**config.mk**
```make
export PLATFORM = ihp-sg13g2
export DESIGN_NAME = input_event_capture
export DESIGN_NICKNAME = d
export VERILOG_FILES = /design/src/rtl/input_event_capture_pkg.sv /design/src/rtl/input_event_capture_event_fifo.sv /design/src/rtl/input_event_capture.sv
export SDC_FILE = /design/constraint.sdc
export NUM_CORES = 1
export LEC_CHECK = 0
export ABC_AREA = 1
export BUFFER_PORTS_ARGS = -buffer_cell sg13g2_buf_2
export CAP_MARGIN = 30
export CORE_UTILIZATION = 42
export DETAILED_ROUTE_END_ITERATION = 7
export GPL_TIMING_DRIVEN = 0
export PLACE_DENSITY = 0.66
export SETUP_SLACK_MARGIN = 0.5
export SYNTH_ARGS = -nofsm -noshare
export SYNTH_HDL_FRONTEND = slang
export SYNTH_SLANG_ARGS = --single-unit
```
**constraint.sdc**
```tcl
create_clock -name clock -period 3.4 [get_ports clock]
set_clock_uncertainty 0.05 [all_clocks]
set_input_delay 0.51 -clock clock [delete_from_list [all_inputs] [get_ports clock]]
set_output_delay 0.51 -clock clock [all_outputs]
set_load 0.1 [all_outputs]
```
**src/rtl/input_event_capture_pkg.sv**
```systemverilog
// ============================================================================
// input_event_capture_pkg : shared types for the input event capture block
// Rev 1.0
// ============================================================================
`default_nettype none

package input_event_capture_pkg;

    localparam int N_INPUTS     = 8;
    localparam int TS_W_DEFAULT = 32;

    typedef logic [N_INPUTS-1:0] input_signals_t;

    typedef struct packed {
        logic [TS_W_DEFAULT-1:0] timestamp;
        input_signals_t          rise;
        input_signals_t          fall;
    } event_record_t;

endpackage

`default_nettype wire

```
**src/rtl/input_event_capture_event_fifo.sv**
```systemverilog
// ============================================================================
// input_event_capture_event_fifo : single-clock FIFO for event records
// Rev 1.0
// ============================================================================
`default_nettype none

module input_event_capture_event_fifo #(
    parameter int  DEPTH     = 16,
    parameter type PAYLOAD_T = logic [7:0]
) (
    input  logic     clock,
    input  logic     reset_n,
    input  logic     i_push,
    input  PAYLOAD_T i_data,
    input  logic     i_pop,
    output logic     o_full,
    output logic     o_empty,
    output PAYLOAD_T o_head
);

    localparam int AW = $clog2(DEPTH);

    PAYLOAD_T       r_mem [DEPTH];
    logic [AW:0]    r_wr_ptr;
    logic [AW:0]    r_rd_ptr;
    logic           w_wr_en;
    logic           w_rd_en;

    assign o_empty = (r_wr_ptr == r_rd_ptr);
    assign o_full  = (r_wr_ptr[AW] != r_rd_ptr[AW]) &&
                     (r_wr_ptr[AW-1:0] == r_rd_ptr[AW-1:0]);

    // A simultaneous pop frees the slot, so a push into a full FIFO is legal then.
    assign w_rd_en = i_pop && !o_empty;
    assign w_wr_en = i_push && (!o_full || w_rd_en);

    // Zero the head while empty so the outputs read 0 out of reset.
    assign o_head  = o_empty ? PAYLOAD_T'('0) : r_mem[r_rd_ptr[AW-1:0]];

    always_ff @(posedge clock or negedge reset_n) begin
        if (!reset_n) begin
            r_wr_ptr <= '0;
            r_rd_ptr <= '0;
        end else begin
            if (w_wr_en) r_wr_ptr <= r_wr_ptr + 1'b1;
            if (w_rd_en) r_rd_ptr <= r_rd_ptr + 1'b1;
        end
    end

    always_ff @(posedge clock) begin
        if (w_wr_en) r_mem[r_wr_ptr[AW-1:0]] <= i_data;
    end

endmodule

`default_nettype wire

```
**src/rtl/input_event_capture.sv**
```systemverilog
// ============================================================================
// input_event_capture : synchronise inputs, timestamp edges, queue events
// Rev 1.0
// ============================================================================
`default_nettype none

module input_event_capture
    import input_event_capture_pkg::*;
#(
    parameter int TS_W       = TS_W_DEFAULT,
    parameter int FIFO_DEPTH = 16,
    parameter int OVF_W      = 16
) (
    input  logic                clock,
    input  logic                reset_n,
    input  logic [N_INPUTS-1:0] data,
    input  logic                enable,
    output logic                out_valid,
    input  logic                out_ready,
    output logic [TS_W-1:0]     out_timestamp,
    output logic [N_INPUTS-1:0] out_rise,
    output logic [N_INPUTS-1:0] out_fall,
    output logic                overflow,
    output logic [OVF_W-1:0]    overflow_count,
    input  logic                clear_overflow
);

    // Local record follows TS_W; matches event_record_t at the default width.
    typedef struct packed {
        logic [TS_W-1:0] timestamp;
        input_signals_t  rise;
        input_signals_t  fall;
    } rec_t;

    localparam logic [OVF_W-1:0] c_ovf_max = '1;

    input_signals_t     r_sync_q1;
    input_signals_t     r_sync_q2;
    input_signals_t     r_prev;
    logic [TS_W-1:0]    r_ts;
    logic               r_overflow;
    logic [OVF_W-1:0]   r_ovf_count;

    input_signals_t     w_rise;
    input_signals_t     w_fall;
    logic               w_event;
    logic               w_pop;
    logic               w_drop;
    logic               w_full;
    logic               w_empty;
    rec_t               w_rec;
    rec_t               w_head;

    assign w_rise  = r_sync_q2 & ~r_prev;
    assign w_fall  = ~r_sync_q2 & r_prev;
    assign w_event = enable && ((w_rise | w_fall) != '0);
    assign w_pop   = out_valid && out_ready;
    assign w_drop  = w_event && w_full && !w_pop;

    always_comb begin
        w_rec           = '0;
        w_rec.timestamp = r_ts;
        w_rec.rise      = w_rise;
        w_rec.fall      = w_fall;
    end

    always_ff @(posedge clock or negedge reset_n) begin
        if (!reset_n) begin
            r_sync_q1 <= '0;
            r_sync_q2 <= '0;
            r_prev    <= '0;
            r_ts      <= '0;
        end else begin
            r_sync_q1 <= data;
            r_sync_q2 <= r_sync_q1;
            r_prev    <= r_sync_q2;
            r_ts      <= r_ts + 1'b1;
        end
    end

    // A drop in the same cycle as a clear restarts the count at one.
    always_ff @(posedge clock or negedge reset_n) begin
        if (!reset_n) begin
            r_overflow  <= 1'b0;
            r_ovf_count <= '0;
        end else if (w_drop) begin
            r_overflow <= 1'b1;
            if (clear_overflow)
                r_ovf_count <= {{(OVF_W-1){1'b0}}, 1'b1};
            else if (r_ovf_count != c_ovf_max)
                r_ovf_count <= r_ovf_count + 1'b1;
        end else if (clear_overflow) begin
            r_overflow  <= 1'b0;
            r_ovf_count <= '0;
        end
    end

    input_event_capture_event_fifo #(
        .DEPTH     (FIFO_DEPTH),
        .PAYLOAD_T (rec_t)
    ) u_fifo (
        .clock   (clock),
        .reset_n (reset_n),
        .i_push  (w_event),
        .i_data  (w_rec),
        .i_pop   (w_pop),
        .o_full  (w_full),
        .o_empty (w_empty),
        .o_head  (w_head)
    );

    assign out_valid      = !w_empty;
    assign out_timestamp  = w_head.timestamp;
    assign out_rise       = w_head.rise;
    assign out_fall       = w_head.fall;
    assign overflow       = r_overflow;
    assign overflow_count = r_ovf_count;

endmodule

`default_nettype wire

```
==> out/qor.yml, run 1 <==
hp-class: "reg2reg"
grt_overflow_total: 0
die_w_um: 445
crit_type: "reg2out"
status: "complete, but fails checks"
tns_ns: 0
route.detailed.drc: 0
place_area_um2: 79600
cts_num_sinks: 851
gp_congestion: 0.533
p_total_mw: 39.9
synth_area_leaders: "dfrbpq_1 (59%), o21ai_1 (9.0%), nand2_1 (7.8%)"
ant_nets: 0
ys_types: 31
crit_required_ns: 2.84
worstHoldStart: "r_sync_q1[5]$_DFF_PN0_"
crit_start: "u_fifo.r_rd_ptr[1]$_DFFE_PN0P_"
fin_crit_ns: 2.89
synth-seq-area-share_pct: 59.0
nets: 5523
cellLeakagePower_nw: 5500
die_y_um: 445
synthCells: 4158
cts_tree: "done"
wl_per_cell_um: 48.1
maxSlewHeadroom_pct: 76.0
ys_ff_latch: 851
max-cap-violations: 0
crit_fanout: 8
root_buffer: "buf_16"
clkLatencyLatePin_ns: 0.37
hold_viol: 0
numCtsBuffers: 124
routed_wl_um: 265000
port_buffers: 77
r2r_start: "r_prev[5]$_DFF_PN0_"
first_pass_iters: 6
grt_pass1_wl_um: 347000
initialDrtViolationCount: 4796
setup_viol: 0
final_layout_size_suffix_gt1_share_pct: 10.2
drv_fanout: 2
grt_max_degree: 17
taps: 0
start_util_pct: 42.2
num_vias: 37706
ir_drop_mv: 10.8
worst_pin_slew_ns: 0.601
postLayoutCellArea_um2: 87700
synth_top_cell_by_area: "dfrbpq_1"
slew_viol_final: 0
viasPerCell: 6.84
die_area_um2: 198000
hold_buffers: 0
clk_path_buf_depth: 3
coreArea_um2: 167000
antenna_found_initial: 2
fill_cells: 9277
worst_setup_path_end_kind: "output pin"
syn2layout_area_growth_pct: 24.0
violations: "max-fanout violations"
fp-row-count: 108
grt_usage_pct: 16.8
io-pin-count: 79
fmax_mhz: 346
syn_area_um2: 70700
arrival_ns: 2.33
ys_warn_count: 1
synth_top_area_share_pct: 59.0
period_share_pct: 85.1
start_kind: "flop"
synth_area_per_cell_um2: 17.0
power_density_nw_per_um2: 455
rsz0062_at_grt: "yes"
cts_htree_levels: 4
clk_pin_slew_ns: 0.03
grt_pass1_vias: 34589
hpwl_um: 201000
==> worst max-delay path, stage by stage, from the launching register on <==
cell and delay (ns):
dfrbpq_1 0.16, buf_2 0.10, inv_4 0.06, buf_1 0.13, buf_1 0.18, buf_1 0.28
buf_2 0.30, nand3_1 0.13, nand3_1 0.10, a21oi_1 0.13, nor3_2 0.22, buf_8 0.17
==> layout by cell type (no fill, tap or decap), types with 25 or more instances in the layout <==
cell	count
dfrbpq_1	851
tiehi	768
nand2_1	759
o21ai_1	705
buf_1	501
nand3_1	320
a21oi_1	309
nand2b_1	216
buf_2	200
inv_1	138
mux2_1	132
buf_16	132
buf_4	92
a22oi_1	83
nor2_1	81
buf_8	61
nor3_1	25
==> worst paths after layout <==
check                      slack (ns)                             end  depth (start not counted)
max                              0.51               out_timestamp[25]                         11
min                              0.14          r_sync_q2[5]$_DFF_PN0_                          0
max reg2reg                      0.58   u_fifo.r_mem[6][11]$_DFFE_PP_                         20
min reg2reg                      0.14          r_sync_q2[5]$_DFF_PN0_                          0
max in group asynchronous        1.55  u_fifo.r_rd_ptr[0]$_DFFE_PN0P_                          5
min in group asynchronous        0.84             r_prev[3]$_DFF_PN0_                          3
==> synth_stat cells <==
master / instances
inv_2: 19
a22oi_1: 83
nor4_1: 4
nand2_1: 762
buf_8: 6
and2_1: 3
nor3_2: 5
nand3_1: 320
o21ai_1: 705
nor2_1: 82
nand4_1: 7
nor3_1: 41
nand2_2: 4
tiehi: 1
a221oi_1: 7
inv_8: 1
buf_2: 8
xor2_1: 4
nor2b_1: 16
a21o_1: 2
xnor2_1: 23
nand2b_1: 216
nor2b_2: 1
nor2_2: 7
inv_1: 140
a21oi_1: 324
dfrbpq_1: 851
inv_4: 1
buf_1: 377
mux2_1: 132
buf_4: 6
==> per-stage QoR <==
| stage | instances | hold WS (ns) | setup WS (ns) | util (%) |
|---|---|---|---|---|
| after global placement | 5002 | 0.136 | 0.128 | 46.0 |
| after CTS | 5497 | 0.0947 | 0.503 | 51.9 |
| after detailed placement | 5361 | 0.135 | -0.187 | 47.5 |
| after floorplan | 4925 | 0.134 | 0.655 | - |
| final | 5515 | 0.135 | 0.507 | 52.4 |
| after global routing | 5514 | 0.0745 | 0.434 | 52.4 |
==> where the power goes <==
part	switching [mW]	total [mW]	internal, mW
sequential	0.594	16.6	16.1
combinational	10.6	14.6	4.01
clock	3.11	8.66	5.55
total	14.3	39.9	25.6
==> final cells by class <==
type,count,area [um2],share of cell area (%)
Antenna cell,1,5.44,0.00621
Buffer,397,3290,3.75
Clock buffer,130,5900,6.73
Inverter,161,936,1.07
Multi-Input combinational cell,2748,25200,28.8
Sequential cell,851,41700,47.6
Tie cell,768,5570,6.36
Timing Repair Buffer,459,5020,5.73
==> metal layers <==
layer	vias up	wire [um]	global-route usage (%)
Metal1	16599	-	-
Metal3	2987	117000	27.6
Metal4	401	41300	5.44
Metal5	-	6260	0.811
Metal2	17719	101000	34.4
==> sequential cells by signal, summed over array words and instances (netlist names) <==
name             count
r_sync_q1            8
r_prev               8
r_ts                32
overflow_count      16
r_sync_q2            8
u_fifo.r_wr_ptr      5
u_fifo.r_mem       768
overflow             1
u_fifo.r_rd_ptr      5
==> repair_timing <==
action / CTS / global route
pin swaps: 13 / 13
endpoints found under the setup margin: 595 / 534
setup buffers: 6 / 14
gates resized for setup: 343 / 155
==> kinds of logic (layout without fill, tap and decap cells) <==
logic type | after synthesis | count (layout) | share of synthesized area, %
compound gates | 1121 | 1121 | 14.7
xor+xnor | 27 | 27 | 0.554
buf+inv | 558 | 1147 | 5.61
flops | 851 | 851 | 59.0
mux | 132 | 132 | 3.39
other cells | 1 | 769 | 0.0103
simple gates | 1468 | 1468 | 16.8
Power figures use the tool's default switching activity.
==> run 2: changes to the inputs <==
PLACE_DENSITY = 0.61   (was 0.66)
==> run 2 against run 1 <==
Compared with the run above:
- the run still ends with max-fanout violations unresolved
- via count is essentially flat
- combinational power grew 7%
- maximum frequency grew 1.3%
- sequential power barely moved
- sequential cell count is the same
- clock power up 0.5%
- wire length grew 2.3%
- critical path type is now reg2reg
- critical endpoint is now u_fifo.r_mem[10][9]$_DFFE_PP_
==> out/qor.yml, run 2 (synthesized netlist as in run 1, its figures left out) <==
die_y_um: 445  # unchanged
switching_share_pct: 35.5  # -0.26 points
internal-power_mw: 26.4  # +3.1%
io-pin-count: 79  # unchanged
clkLatencyLatePin_ns: 0.39  # +0.02 ns
sequentialPowerShare_pct: 40.6  # -1.1 points
grt_pass1_vias: 34438  # -0.44%
p_comb_share_pct: 38.1  # +1.5 points
violations: "max-fanout violations"
hold_viol: 0  # unchanged
ir_drop_mv: 21.5  # +99%
crit_fanout: 8  # unchanged
fp-row-count: 108  # unchanged
grt_overflow_total: 0  # unchanged
die_area_um2: 198000  # unchanged
arrival_ns: 3.07  # +0.74 ns
syn2layout_area_growth_pct: 26.4
switchingPower_mw: 14.5  # +1.9%
crit_required_ns: 3.61  # +0.77 ns
slew_viol_final: 0  # unchanged
die_w_um: 445  # unchanged
nets: 5543  # +0.36%
drv_fanout: 1  # -1
grt_pass1_wl_um: 353000  # +1.8%
clk_path_buf_depth: 3  # unchanged
initialDrtViolationCount: 4577  # -4.6%
fmax_mhz: 350  # +1.3%
taps: 0  # unchanged
most-common-layout-cells: "dfrbpq_1 (851), tiehi (768), nand2_1 (760), o21ai_1 (705), buf_1 (428)"
clkPwrFrac_pct: 21.2  # -0.5 points
layout.cells.most_common: "dfrbpq_1"
dp.cells: 5359  # -0.037%
layout.cells.non_filler: 5534  # +0.34%
cts_tree: "done"
grt_usage_pct: 17.2  # +0.42 points
wl_metal3_um: 124000  # +5.7%
coreArea_um2: 167000  # unchanged
gp_congestion: 0.523  # -1.8%
start_util_pct: 42.2  # unchanged
diodes: 0  # -1
viasPerCell: 6.82  # -0.29%
fin_crit_ns: 2.86  # -0.0381 ns
numCtsBuffers: 124  # unchanged
layout_setup_ws_ns: 0.545  # +0.0381 ns
post-place-ws_ns: -0.215  # -0.0281 ns
power_density_nw_per_um2: 458  # +0.69%
cts_htree_levels: 4  # unchanged
routed_wl_um: 272000  # +2.3%
rsz0062_at_grt: "yes"
cellLeakagePower_nw: 5440  # -0.99%
worst_setup_path_end_kind: "flop"
num_vias: 37728  # +0.058%
port_buffers: 77  # unchanged
clk_pin_slew_ns: 0.03  # about the same
antenna_found_initial: 4  # +2
cts_num_sinks: 851  # unchanged
max-cap-violations: 0  # unchanged
crit_type: "reg2reg"
dr_wl_metal4_um: 34800  # -16%
tns_ns: 0  # unchanged
largest_reg_flops: 768  # unchanged
first_pass_iters: 5  # -1
worst_pin_slew_ns: 0.657  # +0.0560 ns
final_layout_size_suffix_gt1_share_pct: 12.1  # +1.9 points
route.detailed.drc: 0  # unchanged
wl_per_cell_um: 49.1  # +2.0%
status: "complete, but fails checks"
hpwl_um: 206000  # +2.5%
root_buffer: "buf_16"
hp-class: "reg2reg"
setup_viol: 0  # unchanged
maxSlewHeadroom_pct: 73.8  # -2.2 points
wl_metal2_um: 107000  # +6.8%
ant_nets: 0  # unchanged
utilization_pct: 53.4  # +1.0 points
start_kind: "flop"
period_share_pct: 84.0  # -1.1 points
grt_max_degree: 17  # unchanged
[run 2: cell count changes in the layout (fill, tap and decap cells not counted), moves of 3 or more]
| cell | previous run | this run |
|---|---|---|
| a21oi_2 | 15 | 20 |
| buf_2 | 200 | 186 |
| dlygate4sd3_1 | 0 | 7 |
| inv_1 | 138 | 135 |
| nor3_1 | 25 | 12 |
| buf_8 | 61 | 115 |
| inv_2 | 20 | 23 |
| nor3_2 | 21 | 34 |
| a21oi_1 | 309 | 304 |
| buf_4 | 92 | 132 |
| buf_16 | 132 | 138 |
| buf_1 | 501 | 428 |
[run 2: power by group through the flow]
stage          registers [mW]  clock network [mW]  logic (mW)
5_1_grt                  16.7                8.96        16.1
2_1_floorplan            16.5                   0        6.57
4_1_cts                  16.6                8.61        14.0
6_report                 16.6                8.70        15.6
3_5_place_dp             16.7                   0        12.7
3_3_place_gp             16.7                   0        11.6
[run 2: per-layer routing]
layer,vias up,global-route usage [%],part of all wire [%]
Metal2,17940,36.0,40
Metal3,2826,29.4,46
Metal5,-,0.648,2.0
Metal1,16641,-,-
Metal4,321,3.69,13
[run 2: worst max-delay path, cell delays in order (launching register included)]
cell      delay, ns
dfrbpq_1       0.17
inv_1          0.04
nand2_1        0.04
buf_2          0.19
inv_1          0.06
nor2_1         0.06
nand3_1        0.08
nor4_1         0.17
nand3_1        0.11
nand2_1        0.08
inv_1          0.14
nand3_1        0.07
buf_1          0.11
nor2_1         0.09
nand2_1        0.05
buf_1          0.15
buf_2          0.19
buf_4          0.21
buf_1          0.21
buf_2          0.25
mux2_1         0.20
[run 2: what timing repair did]
item | 4_1_cts | 5_1_grt
setup endpoints to repair | 690 | 561
resized for setup | 407 | 361
pin swaps | 14 | 21
setup buffers | 4 | 31
hold buffers | 0 | 7
hold endpoints to repair | 0 | 7
[run 2: cell type report]
cell class / instances / area [um2]
Fill cell: 9201 / 78000
Sequential cell: 851 / 41700
Multi-Input combinational cell: 2748 / 25400
Timing Repair Buffer: 479 / 6280
Clock buffer: 130 / 5900
Tie cell: 768 / 5570
Buffer: 397 / 3620
Inverter: 161 / 942
[run 2: stage by stage]
step                      instance area, um2  hold WS, ns  power (mW)
after floorplan                        76200        0.134        23.1
after global placement                 76900        0.135        28.3
after detailed placement               79500        0.136        29.5
after CTS                              87200       0.0690        39.3
after global routing                   89400       0.0137        41.7
final                                  89400        0.134        40.9
[run 2: final timing paths]
kind	startpoint	to	slack (ns)	cells after the start
setup reg to reg	r_prev[5]$_DFF_PN0_	u_fifo.r_mem[10][9]$_DFFE_PP_	0.54	20
hold reg to reg	r_sync_q1[5]$_DFF_PN0_	r_sync_q2[5]$_DFF_PN0_	0.13	0
max in group asynchronous	reset_n	r_ts[8]$_DFF_PN0_	1.82	4
hold / removal	r_sync_q1[5]$_DFF_PN0_	r_sync_q2[5]$_DFF_PN0_	0.13	0
setup / recovery	r_prev[5]$_DFF_PN0_	u_fifo.r_mem[10][9]$_DFFE_PP_	0.54	20
min in group asynchronous	reset_n	u_fifo.r_rd_ptr[4]$_DFFE_PN0P_	0.64	2
==> run 3: changes to the inputs <==
ABC_AREA = 0   (was 1)
clock period = 2.87 ns   (was 3.4 ns; I/O delays follow)
==> run 3 against run 2 <==
Compared with the run above:
- the flow still finishes with violations (max-fanout violations)
- cell count fell by 32%
- core utilization decreased by 1.0 points
- first-iteration DRC count is 76% lower
- total power is 2.2% higher
- register-to-register slack improved by 0.07 ns
- sequential share of layout area increased by 0.82 points
- critical endpoint is now u_fifo.r_mem[2][27]$_DFFE_PP_
- via count is 40% lower
==> out/qor.yml, run 3 <==
hpwl_um: 113000  # -45%
maxSlewHeadroom_pct: 76.4  # +2.5 points
die_w_um: 446  # +0.27%
viasPerCell: 6.01  # -12%
post-place-ws_ns: -0.343  # -0.129 ns
numCtsBuffers: 124  # unchanged
yosys_most_used_dff: "dfrbpq_1"
crit_required_ns: 3.06  # -0.55 ns
root_buffer: "buf_16"
fin_crit_ns: 2.25  # -0.602 ns
cts_htree_levels: 4  # unchanged
dp.cells: 3615  # -33%
gp_congestion: 0.469  # -10%
slew_viol_final: 0  # unchanged
clk_path_buf_depth: 3  # unchanged
initialDrtViolationCount: 1109  # -76%
ir_drop_mv: 11.9  # -45%
max-cap-violations: 0  # unchanged
hold_viol: 0  # unchanged
fmax_mhz: 444  # +27%
syn_area_um2: 71100  # +0.58%
route.detailed.drc: 0  # unchanged
wl_per_cell_um: 39.1  # -20%
routed_wl_um: 147000  # -46%
sequentialPowerShare_pct: 47.1  # +6.5 points
crit_type: "reg2reg"
die_area_um2: 199000  # +0.54%
switching_share_pct: 23.0  # -13 points
tns_ns: 0  # unchanged
place_area_um2: 79100  # -0.51%
switchingPower_mw: 9.62  # -34%
coreArea_um2: 168000  # +0.23%
drv_fanout: 1  # unchanged
layout.cells.most_common: "dfrbpq_1"
grt_usage_pct: 9.44  # -7.8 points
num_vias: 22549  # -40%
nets: 3762  # -32%
fp-row-count: 108  # unchanged
io-pin-count: 79  # unchanged
arrival_ns: 2.44  # -0.63 ns
hp-class: "in2reg"
most-common-layout-cells: "dfrbpq_1 (850), mux2_1 (778), tiehi (768), buf_1 (271), mux4_1 (192)"
synthCells: 2526  # -39%
ant_nets: 0  # unchanged
power_density_nw_per_um2: 476  # +4.0%
layout_setup_ws_ns: 0.617  # +0.0723 ns
cts_num_sinks: 851  # unchanged
cts_tree: "done"
first_pass_iters: 5  # unchanged
grt_max_degree: 17  # unchanged
cellLeakagePower_nw: 5710  # +4.9%
final_layout_size_suffix_gt1_share_pct: 14.3  # +2.3 points
synth-seq-area-share_pct: 58.6  # -0.34 points
synth_area_per_cell_um2: 28.1  # +66%
start_kind: "flop"
postLayoutCellArea_um2: 87800  # -1.7%
reg2reg_slack_ns: 0.62  # +0.07 ns
p_comb_share_pct: 28.7  # -9.4 points
die_y_um: 446  # +0.27%
clkLatencyLatePin_ns: 0.36  # -0.03 ns
ys_warn_count: 1  # unchanged
crit_fanout: 8  # unchanged
start_util_pct: 42.4  # +0.15 points
synth_area_leaders: "dfrbpq_1 (59%), mux2_1 (20%), mux4_1 (10%)"
setup_viol: 0  # unchanged
grt_pass1_wl_um: 210000  # -41%
grt_pass1_vias: 24639  # -28%
ys_ff_latch: 851  # unchanged
clkPwrFrac_pct: 24.2  # +3.0 points
clk_pin_slew_ns: 0.02  # about the same
diodes: 0  # unchanged
p_total_mw: 41.8  # +2.2%
hold_buffers: 0  # unchanged
synth_most_common_cell: "dfrbpq_1"
rsz0062_at_grt: "no"
grt_overflow_total: 0  # unchanged
worst_setup_path_end_kind: "flop"
synth_top_cell_by_area: "dfrbpq_1"
port_buffers: 75  # -2.6%
netlist_top_cells_count: "dfrbpq_1 (851), mux2_1 (778), mux4_1 (192), buf_1 (178), a22oi_1 (97)"
status: "complete, but fails checks"
internal-power_mw: 32.2  # +22%
synth_top_area_share_pct: 58.6  # -0.34 points
layout.cells.non_filler: 3753  # -32%
ys_types: 33  # +6.5%
largest_reg_flops: 768  # unchanged
fill_cells: 8514  # -7.5%
syn2layout_area_growth_pct: 23.5
violations: "max-fanout violations"
taps: 0  # unchanged
period_share_pct: 78.5  # -5.5 points
worst_pin_slew_ns: 0.593  # -0.0639 ns
antenna_found_initial: 0  # -4
run 3: routing by layer:
metal / up-vias / routed length (um) / GRT usage (%)
Metal3: 236 / 68400 / 16.0
Metal2: 10441 / 76300 / 22.1
Metal4: 0 / 2020 / 0.172
Metal1: 11872 / - / -
Metal5: - / 0 / 0
run 3: area by class of cell:
class / instances / area (um2) / share of cell area (%)
tie cells: 768 / 5570 / 6.35
plain buffers: 311 / 4420 / 5.04
repair buffers: 330 / 4530 / 5.16
inverters: 13 / 70.8 / 0.0806
multi-input cells: 1350 / 25600 / 29.2
clock buffers: 130 / 5900 / 6.71
flip-flops and latches: 851 / 41700 / 47.5
run 3: kinds of logic (layout without fill, tap and decap cells):
group                     count (synthesis)  after routing  synth area share, %
AOI/OAI and AO/OA                       155            155                 2.26
muxes                                   970            970                 30.1
xor gates and xnor gates                 54             54                 1.10
other                                     1            768               0.0102
and+or+nand+nor                         171            171                 2.30
DFF                                     851            851                 58.6
buffers and inverters                   324            784                 5.54
run 3: power groups by stage:
stage | combinational, mW | sequential, mW | clock (mW)
floorplan | 7.98 | 19.6 | 0
global placement | 10.2 | 19.8 | 0
detailed placement | 10.7 | 19.8 | 0
CTS | 11.8 | 19.7 | 10.2
global route | 12.6 | 19.8 | 10.6
finish | 12.0 | 19.7 | 10.1
run 3: through the flow:
| step | hold slack, ns | utilization [%] |
|---|---|---|
| floorplan | 0.134 | - |
| global placement | 0.134 | 46.1 |
| detailed placement | 0.134 | 47.2 |
| CTS | 0.0251 | 51.9 |
| global route | 0.0236 | 52.4 |
| finish | 0.107 | 52.4 |
run 3: worst paths after layout:
check / from / to / cells after the start
setup / recovery: u_fifo.r_wr_ptr[3]$_DFFE_PN0P_ / u_fifo.r_mem[2][27]$_DFFE_PP_ / 17
hold / removal: data[5] / r_sync_q1[5]$_DFF_PN0_ / 1
setup reg to reg: u_fifo.r_wr_ptr[3]$_DFFE_PN0P_ / u_fifo.r_mem[2][27]$_DFFE_PP_ / 17
hold reg to reg: r_sync_q1[1]$_DFF_PN0_ / r_sync_q2[1]$_DFF_PN0_ / 0
max in group asynchronous: reset_n / r_ts[15]$_DFF_PN0_ / 4
min in group asynchronous: reset_n / r_ts[27]$_DFF_PN0_ / 2
run 3: worst max-delay path: stages (launching register included):
cell and delay (ns):
dfrbpq_1 0.18, buf_8 0.08, buf_8 0.08, xor2_1 0.10
nor4_2 0.14, buf_1 0.11, buf_1 0.11, a22oi_1 0.08
buf_4 0.12, buf_4 0.08, buf_2 0.11, nand3_1 0.06
buf_4 0.14, buf_16 0.09, buf_4 0.15, buf_8 0.11
buf_4 0.14, mux2_1 0.18
run 3: timing repair:
item,CTS,global route
cloned,0,0
setup endpoints to repair,703,376
pin swaps,18,13
hold endpoints to repair,0,0
setup buffers,6,2
gates resized for setup,397,93
